`config.mk`:
```
export PLATFORM = ihp-sg13g2
export DESIGN_NAME = rv_mdu
export DESIGN_NICKNAME = d
export VERILOG_FILES = /design/src/rtl/rv_mdu.sv
export SDC_FILE = /design/constraint.sdc
export NUM_CORES = 1
export LEC_CHECK = 0
export BUFFER_PORTS_ARGS = -buffer_cell sg13g2_buf_4
export CORE_UTILIZATION = 44
export CTS_CLUSTER_DIAMETER = 60
export CTS_CLUSTER_SIZE = 6
export DETAILED_ROUTE_END_ITERATION = 7
export PLACE_DENSITY = 0.71
export SYNTH_ARGS = -nofsm -noshare
export SYNTH_HDL_FRONTEND = slang
export SYNTH_SLANG_ARGS = --single-unit
```
`constraint.sdc`:
```
create_clock -name clk -period 4.3 [get_ports clk]
set_input_delay 0.43 -clock clk [delete_from_list [all_inputs] [get_ports clk]]
set_output_delay 0.43 -clock clk [all_outputs]
set_load 0.005 [all_outputs]
```
`src/rtl/rv_mdu.sv`:
```
// rtl/rv_mdu.sv - iterative RV32M multiply/divide unit (shift-add multiplier, restoring divider)
module rv_mdu #(
   parameter int WIDTH = 32
) (
   input  logic             clk,
   input  logic             rst,
   input  logic             flush,
   input  logic             in_valid,
   output logic             in_ready,
   input  logic [2:0]       op,
   input  logic [WIDTH-1:0] a,
   input  logic [WIDTH-1:0] b,
   output logic             out_valid,
   input  logic             out_ready,
   output logic [WIDTH-1:0] result,
   output logic             busy
);

   localparam int CW = $clog2(WIDTH);

   localparam logic [1:0] IDLE = 2'd0;
   localparam logic [1:0] CALC = 2'd1;
   localparam logic [1:0] FIX  = 2'd2;
   localparam logic [1:0] DONE = 2'd3;

   logic [1:0]         state;
   logic [2:0]         op_q;
   logic [WIDTH-1:0]   mag_a;
   logic [WIDTH-1:0]   mag_b;
   logic               neg_a;
   logic               neg_b;
   logic [CW-1:0]      cnt;
   logic [2*WIDTH-1:0] acc;

   logic               a_signed;
   logic               b_signed;
   logic               a_neg;
   logic               b_neg;
   logic [WIDTH-1:0]   a_mag;
   logic [WIDTH-1:0]   b_mag;
   logic               div_zero;
   logic               div_ovf;
   logic [WIDTH-1:0]   special_res;

   logic [WIDTH:0]     mul_sum;
   logic [2*WIDTH-1:0] mul_next;
   logic [WIDTH:0]     div_sh;
   logic [WIDTH:0]     div_diff;
   logic [2*WIDTH-1:0] div_next;

   logic [2*WIDTH-1:0] prod;
   logic [WIDTH-1:0]   quo_s;
   logic [WIDTH-1:0]   rem_s;
   logic [WIDTH-1:0]   fix_res;

   // Operand decode on the accepting edge: magnitudes plus sign flags
   always_comb begin
      a_signed    = (op == 3'b001) || (op == 3'b010) || (op == 3'b100) || (op == 3'b110);
      b_signed    = (op == 3'b001) || (op == 3'b100) || (op == 3'b110);
      a_neg       = a_signed && a[WIDTH-1];
      b_neg       = b_signed && b[WIDTH-1];
      a_mag       = a_neg ? -a : a;
      b_mag       = b_neg ? -b : b;
      div_zero    = op[2] && (b == '0);
      div_ovf     = op[2] && !op[0] && (a == {1'b1, {(WIDTH-1){1'b0}}}) && (b == '1);
      special_res = '0;
      if (div_zero) begin
         special_res = op[1] ? a : '1;
      end else begin
         special_res = op[1] ? '0 : a;
      end
   end

   // acc holds {partial product, multiplier} or {remainder, dividend/quotient}
   always_comb begin
      mul_sum  = {1'b0, acc[2*WIDTH-1:WIDTH]} + (acc[0] ? {1'b0, mag_a} : '0);
      mul_next = {mul_sum, acc[WIDTH-1:1]};
      div_sh   = {acc[2*WIDTH-1:WIDTH], acc[WIDTH-1]};
      div_diff = div_sh - {1'b0, mag_b};
      if (div_diff[WIDTH]) begin
         div_next = {div_sh[WIDTH-1:0], acc[WIDTH-2:0], 1'b0};
      end else begin
         div_next = {div_diff[WIDTH-1:0], acc[WIDTH-2:0], 1'b1};
      end
   end

   always_comb begin
      prod  = (neg_a ^ neg_b) ? -acc : acc;
      quo_s = (neg_a ^ neg_b) ? -acc[WIDTH-1:0] : acc[WIDTH-1:0];
      rem_s = neg_a ? -acc[2*WIDTH-1:WIDTH] : acc[2*WIDTH-1:WIDTH];
      if (op_q[2]) begin
         fix_res = op_q[1] ? rem_s : quo_s;
      end else if (op_q[1:0] == 2'b00) begin
         fix_res = prod[WIDTH-1:0];
      end else begin
         fix_res = prod[2*WIDTH-1:WIDTH];
      end
   end

   always_ff @(posedge clk or posedge rst) begin
      if (rst) begin
         state  <= IDLE;
         op_q   <= '0;
         mag_a  <= '0;
         mag_b  <= '0;
         neg_a  <= 1'b0;
         neg_b  <= 1'b0;
         cnt    <= '0;
         acc    <= '0;
         result <= '0;
      end else if (flush) begin
         state <= IDLE;
         cnt   <= '0;
      end else begin
         case (state)
            IDLE: begin
               if (in_valid) begin
                  op_q  <= op;
                  mag_a <= a_mag;
                  mag_b <= b_mag;
                  neg_a <= a_neg;
                  neg_b <= b_neg;
                  cnt   <= '0;
                  acc   <= op[2] ? {{WIDTH{1'b0}}, a_mag} : {{WIDTH{1'b0}}, b_mag};
                  if (div_zero || div_ovf) begin
                     result <= special_res;
                     state  <= DONE;
                  end else begin
                     state <= CALC;
                  end
               end
            end
            CALC: begin
               acc <= op_q[2] ? div_next : mul_next;
               if (cnt == CW'(WIDTH-1)) begin
                  cnt   <= '0;
                  state <= FIX;
               end else begin
                  cnt <= cnt + 1'b1;
               end
            end
            FIX: begin
               result <= fix_res;
               state  <= DONE;
            end
            default: begin
               if (out_ready) begin
                  state <= IDLE;
               end
            end
         endcase
      end
   end

   assign in_ready  = (state == IDLE);
   assign busy      = (state != IDLE);
   assign out_valid = (state == DONE);

endmodule

```
==> results.py, run 1 <==
metrics = {
    "setup_path": {
        "r2r_cells": 16,
        "crit_buf_inv": 1,
        "slowest_delay_ps": 490,
        "cp.arrival_ps": 3770,
        "endpoint": "acc[62]",
        "regToRegEndpoint": "acc[62]",
        "crit_start": "acc[33]",
        "critical_path_class": "register to register",
        "r2r_start": "acc[33]",
        "cp_slowest_cell": "nor3_1",
        "worstSetupEndpointType": "register",
        "r2r_setup_slack_ps": 780,
        "critPathLaunchType": "register",
        "cp_data_required_time_ps": 4550,
        "critPathTopFamily": "compound AO/OA/AOI/OAI gates",
        "cp.depth": 16,
        "cp_max_fo": 8,
        "path_cells": "buf_1, a22oi_1, o21ai_1, a221oi_1, nor4_1, a221oi_1, o21ai_1, nor4_1, nor4_2, nor3_1, a21oi_1, a221oi_1, or4_1, a21oi_1, nor4_1, nand3b_1",
    },
    "cells_and_area": {
        "num-nets-final": 2685,
        "mostFrequentLayoutCells": "350 x nand2_1, 345 x o21ai_1, 238 x buf_1",
        "fillCellCount": 4317,
        "area_growth_pct": 4.86,
        "final_common_cell": "nand2_1",
        "seq_area_sq_mm": 0.00843,
        "multi_input_area_sq_mm": 0.0196,
        "layout-drive-gt1-share": 0.0736,
        "n_antenna_cell": 0,
    },
    "cts": {
        "clk_latency_ps": 390,
        "clkTransAtPathRegs_ps": 30,
        "cts_made_buffers": 49,
        "h-tree-depth": 5,
        "root_buffer": "buf_8",
        "ctsResizeCount": 0,
        "cts_setup_buffers": 0,
        "cts_tree": "built",
        "clockBufferDepth": 3,
        "hold_buffers": 0,
        "cts.sinks": 172,
    },
    "status": {
        "violations": "max-fanout violations",
        "status": "finished with violations",
    },
    "floorplanning": {
        "core_area_sq_mm": 0.0710,
        "initial_core_util": 0.448,
        "io_pins": 107,
        "tapCellCount": 0,
        "rows": 70,
        "die_area_sq_mm": 0.0924,
        "die_w_um": 304,
        "die_y_um": 304,
    },
    "logic_synthesis": {
        "seq_area_frac_synth": 0.265,
        "synth_cells": 2582,
        "synth_seq_cells": 172,
        "synth_nets": 2654,
        "yosys_warnings": 1,
        "yosys.cell_types.count": 38,
        "synth.avg_cell_area_sq_um": 12.3,
        "syn_area_sq_mm": 0.0318,
    },
    "timing": {
        "fin_crit_sh": 0.819,
        "setup_viol": 0,
        "slew_violations": 0,
        "setup_ws_ps": 780,
        "drv_fanout": 1,
        "rsz0062_at_grt": "false",
        "tns_ps": 0,
        "worst_pin_slew_ps": 616,
        "fmax_ghz": 0.284,
        "skew_ps": 13.0,
        "maxSlewHeadroom": 0.754,
        "fin_crit_ps": 3520,
        "finalHoldViolCount": 0,
    },
    "place": {
        "numPortBuffers": 106,
        "place_ws_ps": 712,
        "dp_hpwl_um": 69900,
        "gp_congestion": 0.570,
    },
    "grt": {
        "grt_max_degree": 17,
        "grt_pass1_vias": 17659,
        "antenna_found_initial": 0,
        "overflow": 0,
        "grt_pass1_wl_um": 127000,
        "grt_use_total": 0.118,
    },
    "drt": {
        "drt-total-wl_um": 85300,
        "metal4_length_um": 8400,
        "detail-route-antenna-nets": 0,
        "wire_per_inst_um": 32.5,
        "drt_iter0_markers": 1829,
        "dr.pass1.iters": 5,
        "route.detailed.drc": 0,
        "viasPerCell": 7.20,
        "via_count": 18896,
        "drt-metal2-wl_um": 38900,
        "metal3WireLength_um": 37700,
    },
    "run": {
        "drv_cap": 0,
    },
    "pwr": {
        "leakage_nw": 2520,
        "ir_worst_vdd_v": 0.00622,
        "p_per_area_mw_per_mm2": 217,
    },
    "min_path": {
        "hp-class": "input pin to register",
    },
}
-- final cells by class --
class	count	area share
clock buffer	49	0.0451
clock inverter	12	0.00196
inverter	83	0.0136
multi-input combinational	1960	0.588
sequential	172	0.252
timing repair buffer	347	0.0991
-- Yosys cell counts --
master / instances / share of area
a221oi_1: 68 / 0.031
dfrbpq_1: 172 / 0.26
nor4_2: 11 / 0.0075
xor2_1: 75 / 0.034
nor2_2: 4 / 0.0014
buf_4: 31 / 0.014
nand3_1: 46 / 0.013
nor4_1: 21 / 0.0072
inv_1: 82 / 0.014
and3_1: 6 / 0.0024
or3_1: 9 / 0.0036
a22oi_1: 71 / 0.024
nor3_1: 48 / 0.014
nor2b_1: 44 / 0.013
buf_16: 3 / 0.0043
inv_2: 1 / 0.00023
nor2_1: 223 / 0.051
buf_8: 15 / 0.011
a21oi_2: 2 / 0.00091
a21o_1: 23 / 0.0092
nand3b_1: 9 / 0.0036
buf_2: 46 / 0.013
or2_1: 28 / 0.0080
nand2b_2: 2 / 0.00091
nand2_1: 350 / 0.080
xnor2_1: 170 / 0.078
or4_1: 13 / 0.0059
nand2b_1: 50 / 0.014
o21ai_1: 345 / 0.098
mux2_1: 48 / 0.027
and4_1: 6 / 0.0027
buf_1: 272 / 0.062
a21o_2: 3 / 0.0014
a21oi_1: 213 / 0.061
and2_1: 32 / 0.0091
nor3_2: 7 / 0.0036
nand2_2: 5 / 0.0017
nand4_1: 28 / 0.0096
-- worst reg2reg max path, stage delays in order (launching register included) --
cell and delay, ps:
dfrbpq_1 240, buf_1 190, a22oi_1 140, o21ai_1 190
a221oi_1 230, nor4_1 130, a221oi_1 380, o21ai_1 230
nor4_1 220, nor4_2 100, nor3_1 490, a21oi_1 180
a221oi_1 240, or4_1 130, a21oi_1 50, nor4_1 150
nand3b_1 100
-- per-stage QoR --
step           total power, W  cells  hold WS [ps]  utilization  cell area [sq um]
2_1_floorplan         0.00484   2582           270            -              31800
3_3_place_gp          0.00541   2562           274        0.448              31800
3_5_place_dp          0.00547   2562           280        0.448              31800
4_1_cts               0.00716   2623           207        0.470              33400
5_1_grt               0.00757   2623           211        0.470              33400
6_report              0.00723   2623           242        0.470              33400
-- worst min-delay path by stage --
| stage | from | end | cells after the start |
|---|---|---|---|
| 4_1_cts | flush | state[0] | 2 |
| 5_1_grt | flush | state[0] | 2 |
| 3_3_place_gp | mag_a[23] | mag_a[23] | 2 |
| 2_1_floorplan | result[7] | result[7] | 2 |
| 3_5_place_dp | mag_a[23] | mag_a[23] | 2 |
| 6_report | flush | state[0] | 2 |
-- cells by family after synthesis --
family	after synthesis	synth area share
compound gates	725	0.226
buf+inv	450	0.119
simple gates	942	0.251
flops	172	0.265
mux	48	0.0274
xor+xnor	245	0.112
-- report_power, final --
part	internal (W)	switching (W)
clock network	0.00111	0.000569
registers	0.00267	0.000349
logic	0.000977	0.00155
-- registers in the layout (all words and copies together), names as in the netlist --
signal,cells
neg_b,1
mag_a,32
result,32
cnt,5
neg_a,1
state,2
mag_b,32
acc,64
op_q,3
-- per-layer routing --
layer	global-route usage	up-vias	share of wire
Metal5	0.0000738	-	0.0037
Metal4	0.0138	33	0.098
Metal2	0.282	8888	0.46
Metal1	-	8869	-
Metal3	0.187	1106	0.44
Power figures use the tool's default switching activity.
==> inputs of run 2 (changes only) <==
==> constraint.sdc (replaced) <==
create_clock -name clk -period 3.55 [get_ports clk]
set_input_delay 0.355 -clock clk [delete_from_list [all_inputs] [get_ports clk]]
set_output_delay 0.355 -clock clk [all_outputs]
set_load 0.005 [all_outputs]
==> run 2 against run 1 <==
The run still ends with max-fanout violations unresolved. Final area grew 0.36%. Worst hold slack lost 84 ps. Routed wire length is 0.39% higher. Core utilization grew 0.17 points. Clock skew up 4.9 ps. Critical path type unchanged. Global-route usage about the same. Sequential share of layout area is 0.092 points lower. Setup slack worse by 450 ps.
==> results.py, run 2 (synthesis results as in run 1) <==
metrics = {
    "cells_and_area": {
        "largest_reg_flops": 64,
        "mostFrequentLayoutCells": "350 x nand2_1, 345 x o21ai_1, 243 x buf_1",
        "fin_cells": 2636,
        "layout-drive-gt1-share": 0.0763,
        "area_growth_pct": 5.24,
        "n_antenna_cell": 0,
        "fillCellCount": 4279,
        "num-nets-final": 2698,
        "final_common_cell": "nand2_1",
        "max_flop_register": "acc",
    },
    "cts": {
        "hold_buffers": 0,
        "clkTransAtPathRegs_ps": 30,
        "h-tree-depth": 5,
        "cts_made_buffers": 49,
        "cts_tree": "built",
        "cts.sinks": 172,
        "clk_latency_ps": 390,
        "clockBufferDepth": 3,
        "root_buffer": "buf_8",
    },
    "floorplanning": {
        "io_pins": 107,
        "core_area_sq_mm": 0.0710,
        "die_y_um": 304,
        "die_w_um": 304,
        "rows": 70,
        "tapCellCount": 0,
        "initial_core_util": 0.448,
        "die_area_sq_mm": 0.0924,
    },
    "setup_path": {
        "critPathLaunchType": "register",
        "cp_data_required_time_ps": 3800,
        "slowest_delay_ps": 300,
        "crit_buf_inv": 2,
        "cpMostUsedCell": "nor4_2",
        "critPathTopFamily": "simple AND/OR/NAND/NOR gates",
        "cp_max_fo": 7,
        "critical_path_class": "register to register",
        "cp_slowest_cell": "or4_1",
        "path_cells": "or4_1, nor4_2, nand2b_2, or4_1, nor4_2, nand3_1, nor4_2, buf_1, and2_1, buf_1, a21oi_1, xnor2_1, o21ai_1, nand2_1, a22oi_1",
        "cp.arrival_ps": 3470,
        "worstSetupEndpointType": "register",
    },
    "timing": {
        "slew_violations": 0,
        "rsz0062_at_grt": "false",
        "holdWs_ps": 157,
        "maxSlewHeadroom": 0.743,
        "fin_crit_sh": 0.907,
        "worst_pin_slew_ps": 644,
        "finalHoldViolCount": 0,
        "fmax_ghz": 0.311,
        "tns_ps": 0,
        "skew_ps": 18.0,
        "fin_crit_ps": 3220,
        "setup_viol": 0,
        "drv_fanout": 1,
    },
    "pwr": {
        "p_per_area_mw_per_mm2": 262,
        "ir_worst_vdd_v": 0.0113,
        "leakage_nw": 2520,
    },
    "grt": {
        "grt_use_total": 0.118,
        "grt_pass1_wl_um": 128000,
        "use_metal2": 0.282,
        "overflow": 0,
        "grt_busiest_layer": "Metal2",
        "grt_pass1_vias": 17847,
        "grt_use_metal3": 0.186,
        "grt_max_degree": 17,
        "antenna_found_initial": 0,
        "use_metal4": 0.0167,
    },
    "run": {
        "drv_cap": 0,
    },
    "drt": {
        "wire_per_inst_um": 32.5,
        "drt-total-wl_um": 85700,
        "route.detailed.drc": 0,
        "viasPerCell": 7.14,
        "dr.pass1.iters": 5,
        "drt_iter0_markers": 1737,
        "via_count": 18813,
        "detail-route-antenna-nets": 0,
    },
    "status": {
        "violations": "max-fanout violations",
        "status": "finished with violations",
    },
    "place": {
        "gp_congestion": 0.588,
        "placed_cells": 2574,
        "dp_hpwl_um": 70000,
        "numPortBuffers": 106,
    },
    "min_path": {
        "hp-class": "input pin to register",
    },
}
==> run 2: what timing repair did <==
action                     CTS  global route
setup endpoints to repair    0             1
setup buffers                0             1
hold endpoints to repair     0             0
resized for setup            0             0
==> run 2: power by group <==
group | switching [W] | internal (W)
clock network | 0.000705 | 0.00135
logic | 0.00189 | 0.00119
registers | 0.000410 | 0.00324
total | 0.00301 | 0.00578
==> run 2: stage by stage <==
step | util | total power [W] | cell area [sq um] | worst slack, ps
after floorplan | - | 0.00586 | 31800 | 63.9
after global placement | 0.450 | 0.00657 | 31900 | 330
after detailed placement | 0.450 | 0.00664 | 31900 | 193
after CTS | 0.472 | 0.00870 | 33500 | 312
after global routing | 0.472 | 0.00920 | 33500 | 119
final | 0.472 | 0.00879 | 33500 | 331
==> run 2: final cells by class <==
type	count	area [sq um]	area share
clock buffer	49	1500	0.0449
clock inverter	12	65.3	0.00195
inverter	83	454	0.0135
multi-input combinational	1960	19600	0.586
sequential	172	8430	0.252
timing repair buffer	360	3430	0.102
==> run 2: path summary, 6_finish.rpt <==
kind / endpoint / cells past startpoint / start / slack, ps
max in group asynchronous: mag_b[14] / 6 / rst / 2180
min reg2reg: result[22] / 2 / result[22] / 290
max reg2reg: result[21] / 15 / acc[0] / 330
min in group asynchronous: acc[5] / 2 / rst / 400
max: result[21] / 15 / acc[0] / 330
min: state[0] / 2 / flush / 160
==> run 2: routing by layer <==
metal | routed length, um | vias to the layer above
Metal2 | 38600 | 8729
Metal1 | - | 8903
Metal4 | 9020 | 60
Metal5 | 371 | -
Metal3 | 37600 | 1121
==> inputs of run 3 (changes only) <==
--- a/config.mk
+++ b/config.mk
@@ -10,7 +10,7 @@
 export CTS_CLUSTER_DIAMETER = 60
 export CTS_CLUSTER_SIZE = 6
 export DETAILED_ROUTE_END_ITERATION = 7
-export PLACE_DENSITY = 0.71
+export PLACE_DENSITY = 0.59
 export SYNTH_ARGS = -nofsm -noshare
 export SYNTH_HDL_FRONTEND = slang
 export SYNTH_SLANG_ARGS = --single-unit
==> run 3 against run 2 <==
Register-to-register slack improved by 80 ps. The run still ends with max-fanout violations unresolved. First-iteration DRC count down 7.5%. Critical path depth is 3 higher. Largest power group unchanged. Non-clock buffer count grew 11. Clock skew down 6.6 ps. Worst hold slack worse by 9.9 ps. Sequential share of layout area about the same.
==> results.py, run 3 (synthesis results as in run 1) <==
metrics = {
    "floorplanning": {
        "io_pins": 107,
        "die_area_sq_mm": 0.0924,
        "rows": 70,
        "core_area_sq_mm": 0.0710,
        "die_w_um": 304,
        "initial_core_util": 0.448,
        "die_y_um": 304,
        "tapCellCount": 0,
    },
    "setup_path": {
        "cp.arrival_ps": 3410,
        "worstSetupEndpointType": "register",
        "regToRegEndpoint": "acc[62]",
        "r2r_setup_slack_ps": 410,
        "cp_max_fo": 8,
        "cp_data_required_time_ps": 3820,
        "cp_slowest_cell": "nor3_1",
        "r2r_start": "acc[40]",
        "critical_path_class": "register to register",
        "crit_start": "acc[40]",
        "endpoint": "acc[62]",
        "r2r_cells": 18,
        "path_cells": "buf_1, buf_1, a22oi_1, nand2b_1, nand2b_1, or4_1, a21oi_1, nor3_1, o21ai_1, a21oi_1, nor3_1, buf_1, o21ai_1, nor3_2, nor2_1, a21o_1, a221oi_1, nand3b_1",
        "critPathLaunchType": "register",
        "slowest_delay_ps": 330,
        "cpMostUsedCell": "buf_1",
    },
    "drt": {
        "via_count": 18515,
        "detail-route-antenna-nets": 0,
        "drt-total-wl_um": 88900,
        "route.detailed.drc": 0,
        "viasPerCell": 6.99,
        "drt-metal2-wl_um": 41900,
        "metal3WireLength_um": 41500,
        "metal4_length_um": 5290,
        "drt_iter0_markers": 1606,
        "dr.pass1.iters": 5,
        "wire_per_inst_um": 33.6,
    },
    "timing": {
        "skew_ps": 11.4,
        "finalHoldViolCount": 0,
        "fmax_ghz": 0.318,
        "drv_fanout": 1,
        "rsz0062_at_grt": "false",
        "tns_ps": 0,
        "fin_crit_sh": 0.885,
        "setup_ws_ps": 409,
        "slew_violations": 0,
        "fin_crit_ps": 3140,
        "holdWs_ps": 147,
        "worst_pin_slew_ps": 774,
        "maxSlewHeadroom": 0.691,
        "setup_viol": 0,
    },
    "grt": {
        "grt_max_degree": 17,
        "grt_pass1_wl_um": 132000,
        "antenna_found_initial": 0,
        "overflow": 0,
        "grt_use_total": 0.123,
        "grt_pass1_vias": 17874,
    },
    "cts": {
        "clkTransAtPathRegs_ps": 30,
        "cts.sinks": 172,
        "clk_latency_ps": 390,
        "h-tree-depth": 5,
        "cts_tree": "built",
        "cts_setup_buffers": 0,
        "ctsResizeCount": 0,
        "cts_made_buffers": 49,
        "root_buffer": "buf_8",
        "clockBufferDepth": 3,
        "hold_buffers": 0,
    },
    "place": {
        "dp_hpwl_um": 73500,
        "gp_congestion": 0.531,
        "place_ws_ps": 322,
        "numPortBuffers": 106,
    },
    "cells_and_area": {
        "layout-drive-gt1-share": 0.0748,
        "num-nets-final": 2709,
        "final_common_cell": "nand2_1",
        "n_antenna_cell": 0,
        "largest_reg_flops": 64,
        "area_growth_pct": 5.43,
        "mostFrequentLayoutCells": "350 x nand2_1, 345 x o21ai_1, 257 x buf_1",
        "max_flop_register": "acc",
    },
    "status": {
        "status": "finished with violations",
        "violations": "max-fanout violations",
    },
    "min_path": {
        "hp-class": "input pin to register",
    },
    "pwr": {
        "ir_worst_vdd_v": 0.00621,
        "leakage_nw": 2490,
        "power.total_w": 0.00886,
        "p_per_area_mw_per_mm2": 264,
    },
    "run": {
        "drv_cap": 0,
    },
}
==> run 3: cell types whose count changed in the layout (fill, tap and decap cells not counted), sizes merged <==
cell,change
buf,+11
==> run 3: metrics by stage <==
step	utilization	area [sq um]	instances
floorplan	-	31800	2582
global placement	0.451	32000	2586
detailed placement	0.451	32000	2586
CTS	0.473	33600	2647
global route	0.473	33600	2647
finish	0.473	33600	2647
==> run 3: worst max-delay path, delay by kind of cell, from the launching register on <==
kind                   cells  cell delay [ps]
AO/OA/AOI/OAI              7              990
AND/OR/NAND/NOR            8             1270
flip-flops                 1              230
buffers and inverters      3              530
==> run 3: final cells by class <==
| cell class | instances | area (sq um) |
|---|---|---|
| inverters | 83 | 454 |
| repair buffers | 371 | 3490 |
| clock inverters | 12 | 65.3 |
| flip-flops and latches | 172 | 8430 |
| clock buffers | 49 | 1500 |
| multi-input cells | 1960 | 19600 |
| fillers | 4416 | 37400 |
==> run 3: worst min path at each step <==
stage | slack (ps) | from | end | depth (start not counted)
floorplan | 270 | result[7] | result[7] | 2
global placement | 280 | result[0] | result[0] | 2
detailed placement | 280 | result[27] | result[27] | 2
CTS | 110 | flush | state[0] | 2
global route | 100 | flush | state[0] | 2
finish | 150 | flush | state[0] | 2
==> run 3: power by group <==
group / total, W / internal [W] / switching, W
logic: 0.00312 / 0.00121 / 0.00191
registers: 0.00365 / 0.00324 / 0.000409
clock network: 0.00209 / 0.00135 / 0.000737
==> run 3: per-layer routing <==
layer,global-route usage,part of all wire,up-vias
Metal2,0.289,0.47,8802
Metal4,0.00497,0.059,32
Metal3,0.208,0.47,755
Metal1,-,-,8926
Metal5,0,0.0030,-
